**config.mk**
```make
export PLATFORM = ihp-sg13g2
export DESIGN_NAME = chorus_lfo_flat
export DESIGN_NICKNAME = d
export VERILOG_FILES = /design/src/rtl/chorus_lfo_pkg.sv /design/src/rtl/chorus_lfo_if.sv /design/src/rtl/chorus_lfo_tri.sv /design/src/rtl/chorus_lfo.sv /design/src/flat_wrapper.sv
export SDC_FILE = /design/constraint.sdc
export NUM_CORES = 1
export LEC_CHECK = 0
export BUFFER_PORTS_ARGS = -buffer_cell sg13g2_buf_2
export CORE_MARGIN = 20
export CORE_UTILIZATION = 45
export DETAILED_ROUTE_END_ITERATION = 16
export PLACE_DENSITY_LB_ADDON = 0.3
export SYNTH_ARGS = -nofsm -noshare
export SYNTH_HDL_FRONTEND = slang
export SYNTH_SLANG_ARGS = --single-unit
```
**constraint.sdc**
```tcl
create_clock -name clk -period 5.1 [get_ports clk]
set_clock_uncertainty 0.1 [all_clocks]
set_input_delay 0.255 -clock clk [delete_from_list [all_inputs] [get_ports clk]]
set_output_delay 0.255 -clock clk [all_outputs]
set_load 0.01 [all_outputs]
```
**src/rtl/chorus_lfo_pkg.sv**
```systemverilog
`default_nettype none
// ============================================================================
//  Module      : chorus_pkg
//  Description : Shared constants and types for the chorus LFO and the
//                delay line it modulates.
//  Revision    : 1.0 - initial release
// ============================================================================
package chorus_pkg;

    localparam int DELAY_WIDTH = 14;
    localparam int PHASE_WIDTH = 24;
    localparam int TRI_WIDTH   = 16;
    localparam int TRI_OFFSET  = 16384;
    localparam int DEPTH_SHIFT = 14;

    typedef logic signed [DELAY_WIDTH-1:0] delay_t;
    typedef logic signed [TRI_WIDTH-1:0]   tri_t;

endpackage
`default_nettype wire

```
**src/rtl/chorus_lfo_if.sv**
```systemverilog
`default_nettype none
// ============================================================================
//  Module      : chorus_lfo_if
//  Description : Control/strobe inputs and delay-offset outputs of the chorus
//                LFO. The master drives the strobe and control values; the
//                slave (the LFO) returns the delay offset.
//  Revision    : 1.0 - initial release
// ============================================================================
interface chorus_lfo_if #(
    parameter int PHASE_WIDTH = 24,
    parameter int DELAY_WIDTH = 14
);
    logic                   sample_strobe_i;
    logic                   sync_i;
    logic [PHASE_WIDTH-1:0] rate_i;
    logic [DELAY_WIDTH-1:0] depth_i;
    logic [DELAY_WIDTH-1:0] extra_delay_o;
    logic                   extra_delay_valid_o;

    modport master (
        output sample_strobe_i, sync_i, rate_i, depth_i,
        input  extra_delay_o, extra_delay_valid_o
    );

    modport slave (
        input  sample_strobe_i, sync_i, rate_i, depth_i,
        output extra_delay_o, extra_delay_valid_o
    );
endinterface
`default_nettype wire

```
**src/rtl/chorus_lfo_tri.sv**
```systemverilog
`default_nettype none
// ============================================================================
//  Module      : chorus_lfo_tri
//  Description : Folds the top 16 phase bits into a signed triangle sample in
//                the range -16384..16383. Purely combinational.
//  Revision    : 1.0 - initial release
// ============================================================================
module chorus_lfo_tri
    import chorus_pkg::*;
(
    input  wire logic [15:0] q,
    output tri_t             triVal
);

    logic [14:0] w_folded;

    // Mirror the second half of the period so the ramp runs back down.
    always_comb begin
        w_folded = q[15] ? ~q[14:0] : q[14:0];
    end

    assign triVal = tri_t'({1'b0, w_folded}) - tri_t'(TRI_OFFSET);

endmodule
`default_nettype wire

```
**src/rtl/chorus_lfo.sv**
```systemverilog
`default_nettype none
// ============================================================================
//  Module      : chorus_lfo
//  Description : Triangle LFO producing a signed extra-delay offset for the
//                chorus delay line. Two-stage pipeline advanced by the audio
//                sample strobe. Optional macro CHORUS_LFO_DEPTH_SLEW_EN makes
//                the applied depth ramp by one sample per strobe.
//  Revision    : 1.0 - initial release
// ============================================================================
module chorus_lfo #(
    parameter int PHASE_WIDTH = 24,
    parameter int DELAY_WIDTH = 14,
    parameter int MAX_DEPTH   = 800
) (
    input  wire logic      clk,
    input  wire logic      rst_n,
    chorus_lfo_if.slave    lfo
);
    import chorus_pkg::*;

    localparam logic [DELAY_WIDTH-1:0] c_maxDepth = DELAY_WIDTH'(MAX_DEPTH);
    localparam int                     c_prodTop  = TRI_WIDTH + DELAY_WIDTH;

    generate
        if (MAX_DEPTH < 0 || MAX_DEPTH > (2 ** (DELAY_WIDTH - 1)) - 1) begin : g_badMaxDepth
            $fatal(1, "chorus_lfo: MAX_DEPTH out of range for DELAY_WIDTH");
        end
        if (PHASE_WIDTH < 16) begin : g_badPhaseWidth
            $fatal(1, "chorus_lfo: PHASE_WIDTH must be at least 16");
        end
    endgenerate

    logic [PHASE_WIDTH-1:0]   r_phase;
    tri_t                     r_tri;
    logic [DELAY_WIDTH-1:0]   r_depth;
    logic                     r_validS1;
    logic [DELAY_WIDTH-1:0]   r_extraDelay;
    logic                     r_validOut;

    logic [15:0]              w_q;
    tri_t                     w_tri;
    logic [DELAY_WIDTH-1:0]   w_depthClamp;
    logic [DELAY_WIDTH-1:0]   w_depthStage;
    logic signed [c_prodTop:0] w_prod;
    logic                     w_unused_prodBits;

    assign w_q = r_phase[PHASE_WIDTH-1 -: 16];

    chorus_lfo_tri u_tri (
        .q      (w_q),
        .triVal (w_tri)
    );

    // Limit the requested depth so the output never exceeds the buffer headroom.
    always_comb begin
        w_depthClamp = (lfo.depth_i > c_maxDepth) ? c_maxDepth : lfo.depth_i;
    end

`ifdef CHORUS_LFO_DEPTH_SLEW_EN
    logic [DELAY_WIDTH-1:0] r_depthEff;

    // Next applied depth: one step toward the clamped target.
    always_comb begin
        w_depthStage = r_depthEff;
        if (r_depthEff < w_depthClamp) begin
            w_depthStage = r_depthEff + 1'b1;
        end else if (r_depthEff > w_depthClamp) begin
            w_depthStage = r_depthEff - 1'b1;
        end
    end

    // Applied depth starts at zero so the chorus fades in after reset.
    always_ff @(posedge clk) begin
        if (!rst_n) begin
            r_depthEff <= '0;
        end else if (lfo.sample_strobe_i) begin
            r_depthEff <= w_depthStage;
        end
    end
`else
    assign w_depthStage = w_depthClamp;
`endif

    // Stage 1: capture triangle and depth, advance or restart the phase.
    always_ff @(posedge clk) begin
        if (!rst_n) begin
            r_phase   <= '0;
            r_tri     <= '0;
            r_depth   <= '0;
            r_validS1 <= 1'b0;
        end else begin
            r_validS1 <= lfo.sample_strobe_i;
            if (lfo.sample_strobe_i) begin
                r_tri   <= w_tri;
                r_depth <= w_depthStage;
            end
            // Sync wins over the increment: the phase restarts at exactly 0.
            if (lfo.sync_i) begin
                r_phase <= '0;
            end else if (lfo.sample_strobe_i) begin
                r_phase <= r_phase + lfo.rate_i;
            end
        end
    end

    // Scale by depth; the >>> 14 floors, keeping the result in -depth..depth-1.
    assign w_prod = r_tri * $signed({1'b0, r_depth});
    assign w_unused_prodBits = ^{w_prod[DEPTH_SHIFT-1:0], w_prod[c_prodTop:DEPTH_SHIFT+DELAY_WIDTH]};

    // Stage 2: register the scaled offset and its valid pulse.
    always_ff @(posedge clk) begin
        if (!rst_n) begin
            r_extraDelay <= '0;
            r_validOut   <= 1'b0;
        end else begin
            r_validOut <= r_validS1;
            if (r_validS1) begin
                r_extraDelay <= w_prod[DEPTH_SHIFT +: DELAY_WIDTH];
            end
        end
    end

    assign lfo.extra_delay_o       = r_extraDelay;
    assign lfo.extra_delay_valid_o = r_validOut;

endmodule
`default_nettype wire
```
**src/flat_wrapper.sv**
```systemverilog
// flat-port wrapper written by rule: the top's interface ports become plain ports
module chorus_lfo_flat import chorus_pkg::*;
#(
    parameter int PHASE_WIDTH = 24,
    parameter int DELAY_WIDTH = 14,
    parameter int MAX_DEPTH   = 800
)
  (clk, rst_n, lfo_sample_strobe_i, lfo_sync_i, lfo_rate_i, lfo_depth_i, lfo_extra_delay_o, lfo_extra_delay_valid_o);
  chorus_lfo_if #(.PHASE_WIDTH(PHASE_WIDTH), .DELAY_WIDTH(DELAY_WIDTH)) lfo_i ();
  input  wire logic clk;
  input  wire logic rst_n;
  input wire logic [$bits(lfo_i.sample_strobe_i)-1:0] lfo_sample_strobe_i;
  input wire logic [$bits(lfo_i.sync_i)-1:0] lfo_sync_i;
  input wire logic [$bits(lfo_i.rate_i)-1:0] lfo_rate_i;
  input wire logic [$bits(lfo_i.depth_i)-1:0] lfo_depth_i;
  output wire logic [$bits(lfo_i.extra_delay_o)-1:0] lfo_extra_delay_o;
  output wire logic [$bits(lfo_i.extra_delay_valid_o)-1:0] lfo_extra_delay_valid_o;
  assign lfo_i.sample_strobe_i = lfo_sample_strobe_i;
  assign lfo_i.sync_i = lfo_sync_i;
  assign lfo_i.rate_i = lfo_rate_i;
  assign lfo_i.depth_i = lfo_depth_i;
  assign lfo_extra_delay_o = lfo_i.extra_delay_o;
  assign lfo_extra_delay_valid_o = lfo_i.extra_delay_valid_o;
  chorus_lfo #(.PHASE_WIDTH(PHASE_WIDTH), .DELAY_WIDTH(DELAY_WIDTH), .MAX_DEPTH(MAX_DEPTH)) u_core (.clk(clk), .rst_n(rst_n), .lfo(lfo_i));
endmodule
```
==> results of run 1 <==
[power breakdown]
group / total [mW] / switching, mW / internal, mW
combinational: 0.299 / 0.178 / 0.121
clock: 0.695 / 0.216 / 0.478
sequential: 0.736 / 0.0169 / 0.719
[final timing paths]
| path | startpoint | to | cells after the start |
|---|---|---|---|
| worst min-delay path | lfo_depth_i[1] | u_core.r_depth[1] | 3 |
| worst max register to register | u_core.r_depth[0] | u_core.lfo.extra_delay_o[13] | 24 |
| worst max-delay path | u_core.r_depth[0] | u_core.lfo.extra_delay_o[13] | 24 |
| worst min register to register | u_core.lfo.extra_delay_o[9] | u_core.lfo.extra_delay_o[9] | 2 |
[synth_stat cells (27+ instances only)]
cell type,instances
nand3_1,30
nor2_1,171
and2_1,62
nor3_1,46
nand2_1,252
a21o_1,42
inv_1,57
buf_2,27
o21ai_1,157
or2_1,41
xor2_1,95
a22oi_1,41
xnor2_1,218
nand2b_1,44
dfrbpq_1,65
a21oi_1,90
buf_1,131
a221oi_1,28
[worst register-to-register path: stages (launching register included)]
cell      delay, ps
dfrbpq_1        260
buf_1           210
nand2_2         110
xor2_1          150
xor2_1          240
xnor2_1         150
xnor2_1         130
xnor2_1         240
xor2_1          240
nand2b_1        120
a221oi_1        170
buf_1           160
or2_1           120
a221oi_1        160
a21oi_1          70
a221oi_1        310
a221oi_1        220
o21ai_1         200
and4_1          280
nor4_2           70
nor4_2          180
and3_2          210
o21ai_1          90
nor2b_2         100
a21o_1          100
[repair_timing]
action | 4_1_cts | 5_1_grt
endpoints found under the hold margin | 0 | 3
setup buffers | 0 | 0
hold buffers | 0 | 3
gates resized for setup | 0 | 0
[layout make-up]
class,instances,share of cell area
Sequential cell,65,0.155
Tie cell,65,0.0229
Clock buffer,17,0.0364
Inverter,57,0.0151
Multi-Input combinational cell,1422,0.706
Timing Repair Buffer,153,0.0603
Clock inverter,15,0.00397
[metrics by stage]
stage          setup WS [ps]  cells   util  instance area (sq um)
5_1_grt                 78.9   1794  0.485                  20600
3_5_place_dp             636   1759  0.464                  19700
3_3_place_gp             815   1759  0.464                  19700
4_1_cts                  602   1791  0.483                  20500
2_1_floorplan           1380   1781      -                  19900
6_report                 609   1794  0.485                  20600
[per-layer routing]
layer / wire length [um] / GRT usage / vias up
Metal3: 15900 / 0.125 / 226
Metal4: 1540 / 0.00454 / 0
Metal5: 0 / 0 / -
Metal1: - / - / 5744
Metal2: 20100 / 0.207 / 4754
[state kept, by name, summed over array words and instances (netlist names)]
| name | cells |
|---|---|
| u_core.r_validS1 | 1 |
| u_core.r_tri | 15 |
| u_core.lfo.extra_delay_valid_o | 1 |
| u_core.r_depth | 10 |
| u_core.lfo.extra_delay_o | 14 |
| u_core.r_phase | 24 |
[cell families (layout without fill, tap and decap cells)]
family | after synthesis | count (layout)
AOI/OAI and AO/OA | 361 | 361
xor gates and xnor gates | 313 | 313
buffers and inverters | 229 | 242
DFF | 65 | 65
muxes | 7 | 7
other | 1 | 65
and+or+nand+nor | 741 | 741
==> impl_metrics.tcl, run 1 <==
set metrics [dict create \
    layout-drive-gt1-share 0.0468 \
    fin_setup_tns_ps 0 \
    wire_per_inst_um 20.9 \
    crit_fanout 8 \
    drtPass1Iterations 5 \
    synth_area_leaders "dfrbpq_1 16%, xnor2_1 16%, nand2_1 9.4%" \
    synth_mux_area_frac 0.00652 \
    grtUsageTotal 0.0817 \
    max_slew_margin 0.825 \
    syn_avg_cell_area_sq_um 11.3 \
    rsz0062_at_grt "false" \
    fp-row-count 54 \
    grt_pass1_vias 10500 \
    critical_path_class "flop to flop" \
    diodes 0 \
    p_per_area_nw_per_um2 84.2 \
    drt_iter0_markers 505 \
    port_buffers 56 \
    ys_warn_count 1 \
    worstPathArrival_ps 4580 \
    cp_cell_sequence "buf_1 > nand2_2 > xor2_1 > xor2_1 > xnor2_1 > xnor2_1 > xnor2_1 > xor2_1 > nand2b_1 > a221oi_1 > buf_1 > or2_1 > a221oi_1 > a21oi_1 > a221oi_1 > a221oi_1 > o21ai_1 > and4_1 > nor4_2 > nor4_2 > and3_2 > o21ai_1 > nor2b_2 > a21o_1" \
    finalMaxSlewViolations 0 \
    violations "fanout limit" \
    start_kind "flop" \
    slowest_stage "a221oi_1" \
    synthSimpleGateAreaFrac 0.317 \
    final-hold-violation-count 0 \
    io-pin-count 57 \
    fill_cells 2697 \
    synth_seq_cells 65 \
    tightestPinTransition_ps 438 \
    mostFrequentLayoutCell "nand2_1" \
    ant_nets 0 \
    grt_max_degree 17 \
    synth_xor_area_frac 0.233 \
    max_stage_delay_ps 310 \
    syn_to_final_growth_pct 5.53 \
    cp_num_buf_inv 2 \
    wl_mm 37.5 \
    crit_top_cell "a221oi_1" \
    regArea_sq_um 3180 \
    syn-cell-area_sq_um 19500 \
    num_vias 10700 \
    antenna_found_initial 0 \
    synth.distinct_cells 37 \
    synth_top_area_frac 0.163 \
    cellLeakagePower_nw 1430 \
    layout_min_cycle_time_ps 4490 \
    cts_tree "done" \
    dp_hpwl_mm 30.5 \
    yosys.area.top_type "dfrbpq_1" \
    cts.sinks 65 \
    max_clock_freq_mhz 223 \
    status "complete, but fails checks" \
    ys.flop_type "dfrbpq_1" \
    die_w_um 248 \
    finalCritPeriodShare 0.881 \
    clock_latency_ps 310 \
    seq_area_frac_synth 0.163 \
    cp.required_ps 5180 \
    grt_pass1_wl_mm 62.2 \
    vdd_drop_max_mv 4.08 \
    cp_top_family "compound AO/OA/AOI/OAI gates" \
    root_buffer "buf_8" \
    clkTransAtPathRegs_ps 30 \
    synth_cells 1717 \
    total_power_mw 1.73 \
    setup_viol 0 \
    place.gp.congestion 0.500 \
    final_nets 1823 \
    max_cap_viol_count 0 \
    drv_fanout 1 \
    mostFrequentLayoutCells "252 x nand2_1, 218 x xnor2_1, 171 x nor2_1, 157 x o21ai_1, 95 x xor2_1" \
    core_area_sq_um 42400 \
    initial_core_util 0.459 \
    cts_buffers 17 \
    reg2reg_slack_ps 610 \
    clockBufferDepth 2 \
    die_area_sq_um 61500 \
    synth_compound_area_frac 0.188 \
    fp.dieH_um 248 \
    worst_setup_path_end_kind "flop" \
    vias_per_cell 5.98 \
    n_tap_cell 0 \
    globalRoute.totalOverflow 0 \
    fin_hold_ws_ps 47.4 \
    synth_comb_area_leader "simple AND/OR/NAND/NOR gates" \
    hold_path.class "input port to flop" \
    multi_input_area_sq_um 14500 \
    htreeDepth 4 \
    drc 0 \
]
Power figures use the tool's default switching activity.
==> inputs of run 2 (changes only) <==
--- a/config.mk
+++ b/config.mk
@@ -10,6 +10,7 @@
 export CORE_UTILIZATION = 45
 export DETAILED_ROUTE_END_ITERATION = 16
 export PLACE_DENSITY_LB_ADDON = 0.3
+export RECOVER_POWER = 50
 export SYNTH_ARGS = -nofsm -noshare
 export SYNTH_HDL_FRONTEND = slang
 export SYNTH_SLANG_ARGS = --single-unit
==> run 2 against run 1 <==
The flow still finishes with violations (fanout limit). Utilization down 0.073 points. Global-route usage unchanged. Largest cell class unchanged. Routed wire length about the same. Clock power about the same. Largest power group unchanged. Critical path type unchanged. Sequential power about the same.
==> impl_metrics.tcl, run 2 (same netlist as run 1, synthesis figures left out) <==
set metrics [dict create \
    layout_min_cycle_time_ps 4490 \
    clock_latency_ps 310 \
    die_w_um 248 \
    critical_path_class "flop to flop" \
    cts_buffers 17 \
    final_nets 1823 \
    reg2reg_slack_ps 610 \
    p_per_area_nw_per_um2 84.3 \
    tightestPinTransition_ps 433 \
    crit_top_cell "a221oi_1" \
    cp_cell_sequence "buf_1 > nand2_2 > xor2_1 > xor2_1 > xnor2_1 > xnor2_1 > xnor2_1 > xor2_1 > nand2b_1 > a221oi_1 > buf_1 > or2_1 > a221oi_1 > a21oi_1 > a221oi_1 > a221oi_1 > o21ai_1 > and4_1 > nor4_2 > nor4_2 > and3_2 > o21ai_1 > nor2b_2 > a21o_1" \
    num_vias 10700 \
    cts-resized-gates 0 \
    vias_per_cell 5.98 \
    initial_core_util 0.459 \
    cts.sinks 65 \
    clkTransAtPathRegs_ps 30 \
    setup_viol 0 \
    finalCritPeriodShare 0.880 \
    hold_path.class "input port to flop" \
    worstPathArrival_ps 4570 \
    grtUsageTotal 0.0817 \
    cts_tree "done" \
    cp-endpoint "u_core.lfo.extra_delay_o[13]" \
    drv_fanout 1 \
    reg2reg_to "u_core.lfo.extra_delay_o[13]" \
    mostFrequentLayoutCells "252 x nand2_1, 218 x xnor2_1, 171 x nor2_1, 157 x o21ai_1, 111 x buf_1" \
    die_area_sq_um 61500 \
    r2r.worst_path.cells 24 \
    mostFrequentLayoutCell "nand2_1" \
    port_buffers 56 \
    layout-drive-gt1-share 0.0373 \
    grt_max_degree 17 \
    max_slew_margin 0.827 \
    io-pin-count 57 \
    crit_path_start "u_core.r_depth[0]" \
    diodes 0 \
    setup_slack_ps 613 \
    design_area_sq_um 20500 \
    final-hold-violation-count 0 \
    htreeDepth 4 \
    slowest_stage "a221oi_1" \
    status "complete, but fails checks" \
    core_area_sq_um 42400 \
    wire_per_inst_um 20.9 \
    largest_reg_flops 24 \
    fp.dieH_um 248 \
    grt_pass1_wl_mm 62.2 \
    clockBufferDepth 2 \
    start_kind "flop" \
    max_clock_freq_mhz 223 \
    globalRoute.totalOverflow 0 \
    drtPass1Iterations 5 \
    cts_setup_buffers 0 \
    cp.required_ps 5180 \
    pre_cts_ws_ps 636 \
    n_tap_cell 0 \
    dp_hpwl_mm 30.5 \
    finalMaxSlewViolations 0 \
    fp-row-count 54 \
    top_register "u_core.r_phase" \
    drt_iter0_markers 504 \
    rsz0062_at_grt "false" \
    reg2reg_from "u_core.r_depth[0]" \
    place_area_sq_um 19700 \
    violations "fanout limit" \
    max_stage_delay_ps 310 \
    cellLeakagePower_nw 1430 \
    grt_pass1_vias 10500 \
    crit_fanout 8 \
    root_buffer "buf_8" \
    wl_mm 37.4 \
    place.gp.congestion 0.500 \
    syn_to_final_growth_pct 5.37 \
    antenna_found_initial 0 \
    ant_nets 0 \
    worst_setup_path_end_kind "flop" \
    fin_setup_tns_ps 0 \
    vdd_drop_max_mv 4.07 \
    max_cap_viol_count 0 \
    drc 0 \
]
## run 2: cell types whose count changed in the layout (fill, tap and decap cells not counted)
cell	delta
buf_2	-17
buf_1	+17
## run 2: critical path: cells and delay by family (launching register included)
family / cells / cell delay [ps]
AOI/OAI and AO/OA: 8 / 1310
xor gates and xnor gates: 6 / 1160
buffers and inverters: 2 / 370
DFF: 1 / 250
and+or+nand+nor: 8 / 1190
## run 2: how the worst min path moves through the flow
| stage | from | end | cells past startpoint | slack (ps) |
|---|---|---|---|---|
| 2_1_floorplan | u_core.lfo.extra_delay_o[7] | u_core.lfo.extra_delay_o[7] | 2 | 200 |
| 3_3_place_gp | u_core.lfo.extra_delay_o[7] | u_core.lfo.extra_delay_o[7] | 2 | 190 |
| 3_5_place_dp | u_core.lfo.extra_delay_o[9] | u_core.lfo.extra_delay_o[9] | 2 | 200 |
| 4_1_cts | lfo_depth_i[5] | u_core.r_depth[5] | 3 | 1 |
| 5_1_grt | lfo_depth_i[1] | u_core.r_depth[1] | 3 | 10 |
| 6_report | lfo_depth_i[1] | u_core.r_depth[1] | 3 | 40 |
## run 2: stage by stage
stage | instances | util | hold slack [ps] | power (mW)
2_1_floorplan | 1781 | - | 204 | 0.976
3_3_place_gp | 1759 | 0.464 | 192 | 1.03
3_5_place_dp | 1759 | 0.464 | 198 | 1.04
4_1_cts | 1791 | 0.483 | 1.04 | 1.75
5_1_grt | 1794 | 0.484 | 9.87 | 1.81
6_report | 1794 | 0.484 | 43.8 | 1.73
## run 2: layout make-up
type                    count  area (sq um)
repair buffers            153          1210
tie cells                  65           472
multi-input cells        1422         14500
fillers                  2704         21900
clock inverters            15          81.6
inverters                  57           310
flip-flops and latches     65          3180
clock buffers              17           749
## run 2: per-layer routing
metal	routed length, um	share of wire	vias up	global-route usage
Metal3	15800	0.42	254	0.125
Metal2	19900	0.53	4739	0.207
Metal5	36	0.00096	-	0
Metal1	-	-	5739	-
Metal4	1670	0.044	4	0.00454
## run 2: power breakdown
| group | internal (mW) | switching (mW) | total (mW) |
|---|---|---|---|
| combinational | 0.120 | 0.178 | 0.298 |
| clock | 0.479 | 0.217 | 0.696 |
| sequential | 0.719 | 0.0169 | 0.736 |
## run 2: repair_timing
action / CTS / global route
endpoints found under the hold margin: 0 / 3
setup endpoints to repair: 0 / 0
hold buffers: 0 / 3
